--- config.mk ---
export PLATFORM = asap7
export DESIGN_NAME = clk_divider_n
export DESIGN_NICKNAME = d
export VERILOG_FILES = /design/src/rtl/clk_divider_n.sv
export SDC_FILE = /design/constraint.sdc
export NUM_CORES = 1
export LEC_CHECK = 0
export ABC_AREA = 1
export BUFFER_PORTS_ARGS = -buffer_cell BUFx2_ASAP7_75t_R
export CORE_MARGIN = 2.5
export CORE_UTILIZATION = 65
export CORNER = BC
export CTS_BUF_LIST = BUFx16f_ASAP7_75t_R
export DETAILED_ROUTE_END_ITERATION = 10
export GPL_TIMING_DRIVEN = 0
export PLACE_DENSITY = 0.91
export SKIP_CTS_REPAIR_TIMING = 1
export SLEW_MARGIN = 10
export SYNTH_ARGS = -nofsm -noshare
export SYNTH_HDL_FRONTEND = slang
export SYNTH_SLANG_ARGS = --single-unit
--- constraint.sdc ---
# times in ps, capacitances in fF
create_clock -name clk -period 390 [get_ports clk]
set_clock_uncertainty 20 [all_clocks]
set_input_delay 78 -clock clk [delete_from_list [all_inputs] [get_ports clk]]
set_output_delay 78 -clock clk [all_outputs]
set_load 3 [all_outputs]
--- src/rtl/clk_divider_n.sv ---
// clk_divider_n: programmable integer clock divider, divide-by-N (N = 2..2**W-1)
// with 50% duty cycle for even and odd N. A new divisor (load/div_i) and the run
// enable take effect only at a period boundary, so clk_out never shows a runt.
//
// Ports:
//   clk      in   reference clock
//   rst      in   asynchronous active-high reset
//   en       in   run enable (sampled on clk posedge)
//   div_i    in   [W-1:0] new divisor, captured when load=1 (0/1 clamp to 2)
//   load     in   capture strobe for div_i
//   clk_out  out  divided clock
//   tick     out  1-clk pulse during the first cycle of every period
//   div_cur  out  [W-1:0] divisor currently in effect
//   running  out  high while periods are being generated
module clk_divider_n #(
  parameter int W           = 8,
  parameter int DEFAULT_DIV = 3
) (
  input  logic         clk,
  input  logic         rst,
  input  logic         en,
  input  logic [W-1:0] div_i,
  input  logic         load,
  output logic         clk_out,
  output logic         tick,
  output logic [W-1:0] div_cur,
  output logic         running
);

  localparam logic [1:0] ST_IDLE = 2'd0;
  localparam logic [1:0] ST_ARM  = 2'd1;
  localparam logic [1:0] ST_RUN  = 2'd2;

  logic [1:0]   state;
  logic [W-1:0] cnt;
  logic [W-1:0] cnt_inc;
  logic [W-1:0] pend;
  logic [W-1:0] load_val;
  logic [W:0]   half_cur;
  logic         pend_vld;
  logic         pos_q;
  logic         neg_q;
  logic         boundary;

  always_comb begin
    boundary = (state == ST_RUN) && (cnt == div_cur - 1'b1);
    cnt_inc  = cnt + 1'b1;
    // H = ceil(N/2): number of period cycles with pos_q high
    half_cur = ({1'b0, div_cur} + 1'b1) >> 1;
    load_val = (div_i < W'(2)) ? W'(2) : div_i;
  end

  always_ff @(posedge clk or posedge rst) begin
    if (rst) begin
      state    <= ST_IDLE;
      cnt      <= '0;
      pos_q    <= 1'b0;
      tick     <= 1'b0;
      div_cur  <= W'(DEFAULT_DIV);
      pend     <= '0;
      pend_vld <= 1'b0;
    end else begin
      tick <= 1'b0;
      case (state)
        ST_IDLE: begin
          if (en) state <= ST_ARM;
        end
        ST_ARM: begin
          // First period after a start; a divisor loaded while stopped applies here.
          state <= ST_RUN;
          cnt   <= '0;
          pos_q <= 1'b1;
          tick  <= 1'b1;
          if (pend_vld) begin
            div_cur  <= pend;
            pend_vld <= 1'b0;
          end
        end
        ST_RUN: begin
          if (boundary) begin
            cnt <= '0;
            if (pend_vld) begin
              div_cur  <= pend;
              pend_vld <= 1'b0;
            end
            if (en) begin
              pos_q <= 1'b1;
              tick  <= 1'b1;
            end else begin
              state <= ST_IDLE;
              pos_q <= 1'b0;
            end
          end else begin
            cnt   <= cnt_inc;
            pos_q <= ({1'b0, cnt_inc} < half_cur);
          end
        end
        default: state <= ST_IDLE;
      endcase
      // Placed after the boundary update so a load on the boundary cycle stays
      // pending for the next boundary instead of being consumed now.
      if (load) begin
        pend     <= load_val;
        pend_vld <= 1'b1;
      end
    end
  end

  always_ff @(negedge clk or posedge rst) begin
    if (rst) neg_q <= 1'b0;
    else     neg_q <= pos_q;
  end

  // Parity follows div_cur, which only changes when both phases are low.
  always_comb begin
    running = (state == ST_RUN);
    clk_out = div_cur[0] ? (pos_q & neg_q) : pos_q;
  end

endmodule

==> impl_metrics.json, run 1 <==
{
  "die-area_sq_um": 160,
  "clock_sinks": 30,
  "finalWeightedCongestion": 0.559,
  "grt_usage_pct": 5.52,
  "synth_area_leaders": "DFFASRHQNx1 (30%), NAND2x1 (11%), OAI21x1 (10%), NOR2x1 (9.7%), AOI21x1 (6.1%)",
  "routedWlPerCell_microns": 1.75,
  "worstSetupStartpointType": "register",
  "hold_violations": 0,
  "syn_area_per_cell_sq_um": 0.127,
  "comb_power_share_pct": 6.0,
  "portBuffers": 21,
  "numCtsBuffers": 5,
  "start_util_pct": 68.9,
  "finalMaxSlewViolations": 0,
  "dr.pass1.iters": 4,
  "setup_viol": 1,
  "cp.buffers_inverters": 1,
  "setup_ws_ps": -7.04,
  "cts_buffer_depth": 2,
  "crit_chain": "AOI21x1, BUFx3",
  "min_path_type": "register to register",
  "stdcell_count": 411,
  "grt_max_degree": 31,
  "core_area_sq_um": 55.1,
  "status": "finished, violations left",
  "grt_pass1_wl_microns": 1160,
  "rrSetupSlack_ps": 90,
  "die_height_microns": 12.6,
  "ios": 23,
  "wl_microns": 719,
  "p_leak_nw": 26.9,
  "intPower_mw": 0.206,
  "fillers": 234,
  "relSlewSlack_pct": 40.8,
  "power.density_nw_per_um2": 6230,
  "switching_share_pct": 25.2,
  "vias": 2612,
  "startpoint": "neg_q",
  "crit_type": "register to output port",
  "drtIter0Drc": 90,
  "ir_worst_vdd_v": 0.00292,
  "cp_max_fo": 1,
  "synth_top_area_share_pct": 30.0,
  "synth_seq_area_share_pct": 30.0,
  "synth-seq-cells": 30,
  "gr-total-overflow": 0,
  "clk_latency_ps": 31,
  "crit_slowest_cell": "DFFASRHQNx1",
  "maxCapViolCount": 0,
  "drc": 0,
  "syn2layout_area_growth_pct": 16.2,
  "nets": 368,
  "utilization_pct": 80.1,
  "root_buffer": "BUFx16f",
  "ys.flop_type": "DFFASRHQNx1",
  "p_switching_mw": 0.0693,
  "min_path_cells": 1,
  "drive_gt1_share_pct": 23.8,
  "die_w_microns": 12.6,
  "reg2reg_to": "div_cur[4]",
  "rows": 27,
  "critPathTopFamily": "flip-flops",
  "worstSetupEndpointType": "output port",
  "cpPeakStageDelay_ps": 39,
  "async_flop_share_pct": 100,
  "dp_hpwl_microns": 562,
  "dp_cells": 403,
  "detail-route-antenna-nets": 0,
  "cp.arrival_ps": 299,
  "syn-cell-area_sq_um": 38.0,
  "vias_per_cell": 6.36,
  "place_ws_ps": 23.8,
  "synth_top_area_cell": "DFFASRHQNx1",
  "antenna_cells": 0,
  "grt_pass1_vias": 2565,
  "cts_tree": "built",
  "yosys_warnings": 1,
  "required_ps": 292,
  "pwr-share-clk_pct": 63.8,
  "hp-start": "state[1]",
  "clkTransAtPathRegs_ps": 8,
  "violations": "negative setup slack",
  "whs_endpoint": "state[0]",
  "r2r_cells": 12,
  "timing.rr.start": "div_cur[0]",
  "seqPwrFrac_pct": 30.2,
  "rsz0062_at_grt": "yes",
  "tightestPinTransition_ps": 189,
  "synth_cell_types": 28,
  "synth_cells": 299,
  "htreeDepth": 2
}
==> logic make-up (layout without fill, tap and decap cells) <==
logic type,count (synthesis),after routing,synth area share (%)
AO/OA/AOI/OAI,66,66,19.8
XOR/XNOR,16,16,6.80
other,1,30,0.115
flip-flops,30,30,30.0
buffers and inverters,58,87,8.76
AND/OR/NAND/NOR,128,128,34.6
==> flip-flops by register name, summed over array words and instances (netlist names) <==
| signal | flops |
|---|---|
| cnt | 8 |
| div_cur | 8 |
| neg_q | 1 |
| pend | 8 |
| pend_vld | 1 |
| pos_q | 1 |
| state | 2 |
| tick | 1 |
==> synthesized netlist by cell type, types with 2 or more instances <==
| library cell | instances |
|---|---|
| AOI21x1 | 20 |
| NAND2x1 | 46 |
| AND2x2 | 5 |
| XOR2x2 | 14 |
| NAND2x2 | 12 |
| BUFx2 | 8 |
| BUFx3 | 3 |
| AOI22x1 | 2 |
| AND3x1 | 2 |
| OR4x1 | 3 |
| NAND3x1 | 14 |
| OAI21x1 | 34 |
| AO21x1 | 8 |
| INVx1 | 36 |
| INVx2 | 9 |
| DFFASRHQNx1 | 30 |
| NOR2x1 | 42 |
==> power groups by stage <==
| stage | Combinational, mW | Sequential (mW) | Clock (mW) |
|---|---|---|---|
| 2_1_floorplan | 0.0121 | 0.0837 | 0.00140 |
| 3_3_place_gp | 0.0156 | 0.0839 | 0.00140 |
| 3_5_place_dp | 0.0160 | 0.0841 | 0.00140 |
| 4_1_cts | 0.0162 | 0.0831 | 0.176 |
| 5_1_grt | 0.0173 | 0.0832 | 0.181 |
| 6_report | 0.0166 | 0.0830 | 0.175 |
==> cells in the final DEF (no fill, tap or decap), types with 2 or more instances in the layout <==
master,synthesis,layout
AND2x2,5,5
AND3x1,2,2
AO21x1,8,8
AOI21x1,20,20
AOI22x1,2,2
BUFx16f,0,5
BUFx2,8,28
BUFx3,3,4
DFFASRHQNx1,30,30
INVx1,36,37
INVx2,9,10
NAND2x1,46,46
NAND2x2,12,12
NAND3x1,14,14
NOR2x1,42,42
OAI21x1,34,34
OR4x1,3,3
TIEHIx1,1,30
XOR2x2,14,14
==> through the flow <==
step	power [mW]	hold slack (ps)	cell area [sq um]	setup TNS [ps]
6_report	0.275	21.9	44.1	-7.04
5_1_grt	0.281	23.0	44.1	-10.3
4_1_cts	0.275	21.7	44.1	-9.46
3_5_place_dp	0.101	21.2	42.3	0
3_3_place_gp	0.101	20.2	42.3	0
2_1_floorplan	0.0972	19.1	39.2	0
==> final cells by class <==
type	instances	area (sq um)	share of cell area, %
plain buffers	13	1.22	2.78
clock buffers	5	1.60	3.63
multi-input cells	210	23.2	52.6
inverters	44	2.06	4.66
repair buffers	21	1.55	3.50
tie cells	30	1.31	2.97
flip-flops and latches	30	11.4	25.8
well taps	54	1.57	3.57
clock inverters	4	0.219	0.496
==> layer usage <==
layer	part of all wire [%]	GRT usage, %	vias up	routed length, microns
M6	0	0	0	0
M1	-	-	1016	-
M4	9.2	1.84	27	66
M2	32	9.97	1429	227
M5	2.8	1.63	0	20
M3	56	13.0	140	405
M7	0	0	-	0
==> worst max path at each step <==
| stage | endpoint | depth (start not counted) |
|---|---|---|
| 2_1_floorplan | clk_out | 1 |
| 3_3_place_gp | neg_q | 2 |
| 3_5_place_dp | neg_q | 2 |
| 4_1_cts | clk_out | 2 |
| 5_1_grt | clk_out | 2 |
| 6_report | clk_out | 2 |
Note: power is estimated with default switching activity, not from simulation.
==> inputs of run 2 (changes only) <==
--- a/config.mk
+++ b/config.mk
@@ -5,15 +5,16 @@
 export SDC_FILE = /design/constraint.sdc
 export NUM_CORES = 1
 export LEC_CHECK = 0
-export ABC_AREA = 1
+export ABC_AREA = 0
 export BUFFER_PORTS_ARGS = -buffer_cell BUFx2_ASAP7_75t_R
 export CORE_MARGIN = 2.5
-export CORE_UTILIZATION = 65
+export CORE_UTILIZATION = 64
 export CORNER = BC
 export CTS_BUF_LIST = BUFx16f_ASAP7_75t_R
 export DETAILED_ROUTE_END_ITERATION = 10
 export GPL_TIMING_DRIVEN = 0
 export PLACE_DENSITY = 0.91
+export REMOVE_ABC_BUFFERS = 1
 export SKIP_CTS_REPAIR_TIMING = 1
 export SLEW_MARGIN = 10
 export SYNTH_ARGS = -nofsm -noshare
==> impl_metrics.json, run 2 <==
{
  "synth_seq_area_share_pct": 39.6,
  "rsz0062_at_grt": "yes",
  "syn_area_per_cell_sq_um": 0.141,
  "final_cell_mix": "DFFASRHQNx1 (30), TIEHIx1 (30), INVx1 (27)",
  "tightestPinTransition_ps": 182,
  "clk_latency_ps": 31,
  "fin_area_sq_um": 33.5,
  "wl_microns": 495,
  "ys.flop_type": "DFFASRHQNx1",
  "rows": 24,
  "p_switching_mw": 0.267,
  "vias": 1923,
  "critPathTopFamily": "flip-flops",
  "crit_slowest_cell": "DFFASRHQNx1",
  "cpPeakStageDelay_ps": 40,
  "relSlewSlack_pct": 43.2,
  "cts_buffer_depth": 2,
  "setup_viol": 1,
  "power.density_nw_per_um2": 20900,
  "pwr-share-clk_pct": 24.5,
  "violations": "negative setup slack",
  "setup_ws_ps": -6.80,
  "grt_max_degree": 31,
  "core_area_sq_um": 43.0,
  "drtIter0Drc": 35,
  "routedWlPerCell_microns": 1.66,
  "hold_violations": 0,
  "drive_gt1_share_pct": 30.8,
  "start_util_pct": 66.7,
  "grt_usage_pct": 4.54,
  "reg_top3": "cnt (8), div_cur (8), pend (8)",
  "root_buffer": "BUFx16f",
  "die_w_microns": 11.7,
  "placed_area_sq_um": 31.8,
  "portBuffers": 22,
  "ios": 23,
  "synth_cells": 204,
  "synth-seq-cells": 30,
  "maxCapViolCount": 0,
  "required_ps": 292,
  "status": "finished, violations left",
  "cp_max_fo": 1,
  "grt_pass1_vias": 1762,
  "dp_hpwl_microns": 382,
  "die_height_microns": 11.7,
  "syn-cell-area_sq_um": 28.7,
  "ir_worst_vdd_v": 0.00404,
  "yosysMostFrequentCell": "DFFASRHQNx1",
  "gr-total-overflow": 0,
  "async_flop_share_pct": 100,
  "numCtsBuffers": 5,
  "yosys-top-cells-count": "DFFASRHQNx1 (30), INVx1 (25), OA21x2 (20)",
  "worstSetupEndpointType": "output port",
  "detail-route-antenna-nets": 0,
  "grt_pass1_wl_microns": 815,
  "die-area_sq_um": 137,
  "comb_power_share_pct": 46.3,
  "worstSetupStartpointType": "register",
  "min_path_type": "register to register",
  "synth_top_area_cell": "DFFASRHQNx1",
  "synth_top_area_share_pct": 39.6,
  "finalMaxSlewViolations": 0,
  "drc": 0,
  "synth_cell_types": 30,
  "synth_area_leaders": "DFFASRHQNx1 (40%), OA21x2 (7.1%), XNOR2x2 (5.6%), AOI21x1 (4.5%), NAND2x1 (4.0%)",
  "yosys_warnings": 1,
  "clkTransAtPathRegs_ps": 7,
  "tns_ps": -6.80,
  "cp.buffers_inverters": 1,
  "seqPwrFrac_pct": 29.2,
  "antenna_cells": 0,
  "cts_tree": "built",
  "dr.pass1.iters": 3,
  "whs_ps": 18.5,
  "switching_share_pct": 38.1,
  "nets": 261,
  "clock_sinks": 30,
  "vias_per_cell": 6.45,
  "crit_chain": "AOI21x1, BUFx3",
  "htreeDepth": 2,
  "crit_type": "register to output port",
  "p_leak_nw": 17.5,
  "intPower_mw": 0.433,
  "syn2layout_area_growth_pct": 16.9,
  "finalWeightedCongestion": 0.508,
  "cp.arrival_ps": 299
}
[run 2: cell types whose count changed in the layout (fill, tap and decap cells not counted), sizes merged, moves of 14 or more]
cell and delta:
NAND3 -14, INV -20, OA21 +20, NAND2 -45, OAI21 -28, NOR2 -36
[run 2: path summary, 6_finish.rpt]
check	startpoint	to	slack, ps	cells after the start
worst max-delay path	neg_q	clk_out	-7	2
worst min-delay path	pend[4]	div_cur[4]	19	1
worst max register to register	div_cur[0]	div_cur[7]	101	7
worst min register to register	pend[4]	div_cur[4]	19	1
max in group asynchronous	rst	neg_q	60	2
min in group asynchronous	rst	pend[7]	74	2
[run 2: metrics by stage]
stage	setup WS (ps)	std cells	utilization, %	power, mW
floorplan	43.7	220	-	0.480
global placement	23.4	290	73.8	0.527
detailed placement	22.7	290	73.8	0.531
CTS	-8.43	298	77.9	0.702
global route	-10.1	298	77.9	0.725
finish	-6.80	298	77.9	0.701
[run 2: layout make-up]
| class | instances | area [sq um] |
|---|---|---|
| Tie cell | 30 | 1.31 |
| Multi-Input combinational cell | 135 | 15.0 |
| Inverter | 24 | 1.05 |
| Fill cell | 212 | 9.49 |
| Tap cell | 48 | 1.40 |
| Clock inverter | 4 | 0.190 |
| Clock buffer | 5 | 1.60 |
| Timing Repair Buffer | 22 | 1.62 |
| Sequential cell | 30 | 11.4 |
[run 2: layer usage]
metal	vias up	wire length [microns]	GRT usage, %
M7	-	0	0
M6	0	0	0
M5	0	14	1.40
M4	19	50	2.14
M3	115	252	9.14
M2	1035	176	9.38
M1	754	-	-
[run 2: power by group through the flow]
stage / sequential, mW / combinational, mW / clock [mW]
CTS: 0.205 / 0.325 / 0.173
global placement: 0.205 / 0.321 / 0.00140
floorplan: 0.199 / 0.280 / 0.00140
detailed placement: 0.206 / 0.324 / 0.00140
finish: 0.205 / 0.324 / 0.172
global route: 0.209 / 0.339 / 0.177
[run 2: cell families (layout without fill, tap and decap cells)]
kind of cell           after synthesis  in the layout  synth area share, %
flip-flops                          30             30                 39.6
AO/OA/AOI/OAI                       67             67                 26.4
XOR/XNOR                            17             17                 9.55
buffers and inverters               38             55                 7.97
other                                1             30                0.152
AND/OR/NAND/NOR                     51             51                 16.3
==> inputs of run 3 (changes only) <==
--- a/config.mk
+++ b/config.mk
@@ -5,10 +5,10 @@
 export SDC_FILE = /design/constraint.sdc
 export NUM_CORES = 1
 export LEC_CHECK = 0
-export ABC_AREA = 0
+export ABC_AREA = 1
 export BUFFER_PORTS_ARGS = -buffer_cell BUFx2_ASAP7_75t_R
 export CORE_MARGIN = 2.5
-export CORE_UTILIZATION = 64
+export CORE_UTILIZATION = 65
 export CORNER = BC
 export CTS_BUF_LIST = BUFx16f_ASAP7_75t_R
 export DETAILED_ROUTE_END_ITERATION = 10
==> impl_metrics.json, run 3 (synthesized netlist as in run 1, its figures left out) <==
{
  "utilization_pct": 77.9,
  "whs_endpoint": "state[0]",
  "die-area_sq_um": 160,
  "cp.buffers_inverters": 1,
  "gr-total-overflow": 0,
  "start_util_pct": 68.9,
  "finalMaxSlewViolations": 0,
  "r2r_cells": 10,
  "root_buffer": "BUFx16f",
  "setup_ws_ps": -5.62,
  "detail-route-antenna-nets": 0,
  "min_path_type": "register to register",
  "grt_pass1_wl_microns": 1060,
  "clock_sinks": 30,
  "cp.depth": 2,
  "vias": 2415,
  "relSlewSlack_pct": 40.5,
  "status": "finished, violations left",
  "maxCapViolCount": 0,
  "crit_type": "register to output port",
  "syn2layout_area_growth_pct": 13.1,
  "grt_max_degree": 31,
  "rrSetupSlack_ps": 63,
  "drc": 0,
  "tightestPinTransition_ps": 190,
  "portBuffers": 22,
  "critPathTopFamily": "flip-flops",
  "rsz0062_at_grt": "yes",
  "cts_buffer_depth": 2,
  "numCtsBuffers": 5,
  "reg_top3": "cnt (8), div_cur (8), pend (8)",
  "die_height_microns": 12.6,
  "cp_max_fo": 1,
  "timing.rr.start": "div_cur[0]",
  "dp_hpwl_microns": 506,
  "htreeDepth": 2,
  "dr.pass1.iters": 4,
  "grt_pass1_vias": 2347,
  "cpPeakStageDelay_ps": 40,
  "antenna_cells": 0,
  "hold_violations": 0,
  "routedWlPerCell_microns": 1.59,
  "finalWeightedCongestion": 0.555,
  "die_w_microns": 12.6,
  "ir_worst_vdd_v": 0.00296,
  "ios": 23,
  "crit_slowest_cell": "DFFASRHQNx1",
  "final_cell_mix": "NAND2x1 (46), NOR2x1 (42), INVx1 (38)",
  "power.density_nw_per_um2": 6320,
  "crit_chain": "AOI21x1, BUFx3",
  "clk_latency_ps": 31,
  "nets": 356,
  "place_ws_ps": 20.2,
  "core_area_sq_um": 55.1,
  "fillers": 263,
  "wl_microns": 633,
  "rows": 27,
  "cts_tree": "built",
  "setup_viol": 1,
  "grt_usage_pct": 4.94,
  "vias_per_cell": 6.05,
  "drtIter0Drc": 40,
  "violations": "negative setup slack",
  "worstSetupEndpointType": "output port",
  "p_leak_nw": 25.1,
  "required_ps": 292,
  "drive_gt1_share_pct": 20.9,
  "cp.arrival_ps": 298,
  "final_common_cell": "NAND2x1",
  "min_path_cells": 1,
  "reg2reg_to": "div_cur[6]",
  "clkTransAtPathRegs_ps": 7,
  "hp-start": "state[1]",
  "worstSetupStartpointType": "register"
}
==> run 3: layout make-up <==
| class | count | area, sq um | share of cell area [%] |
|---|---|---|---|
| inverter | 44 | 2.06 | 4.79 |
| tie | 30 | 1.31 | 3.05 |
| sequential | 30 | 11.4 | 26.5 |
| multi-input combinational | 210 | 23.2 | 54.1 |
| clock buffer | 5 | 1.60 | 3.73 |
| clock inverter | 4 | 0.190 | 0.441 |
| tap | 54 | 1.57 | 3.67 |
| timing repair buffer | 22 | 1.62 | 3.77 |
==> run 3: report_power, final <==
group,switching (mW),total [mW],internal (mW)
combinational,0.0106,0.0158,0.00513
sequential,0.00204,0.0829,0.0809
clock,0.0539,0.173,0.119
==> run 3: how the worst max path moves through the flow <==
stage	start	end
after global placement	rst	neg_q
after global routing	neg_q	clk_out
after floorplan	neg_q	clk_out
after detailed placement	rst	neg_q
after CTS	neg_q	clk_out
final	neg_q	clk_out
==> run 3: per-stage QoR <==
stage / power, mW / area, sq um / TNS (ps) / std cells / hold WS [ps]
after global routing: 0.278 / 43.0 / -9.94 / 399 / 23.1
final: 0.271 / 43.0 / -5.62 / 399 / 21.3
after global placement: 0.101 / 41.2 / 0 / 391 / 20.7
after floorplan: 0.0959 / 38.0 / 0 / 315 / 19.1
after CTS: 0.272 / 42.9 / -8.51 / 399 / 21.1
after detailed placement: 0.101 / 41.2 / 0 / 391 / 20.8
==> run 3: metal layers <==
metal	vias up	GRT usage, %	wire, microns
M4	15	2.14	58
M7	-	0	0
M2	1313	9.45	220
M1	990	-	-
M6	0	0	0
M3	97	11.0	342
M5	0	1.15	12
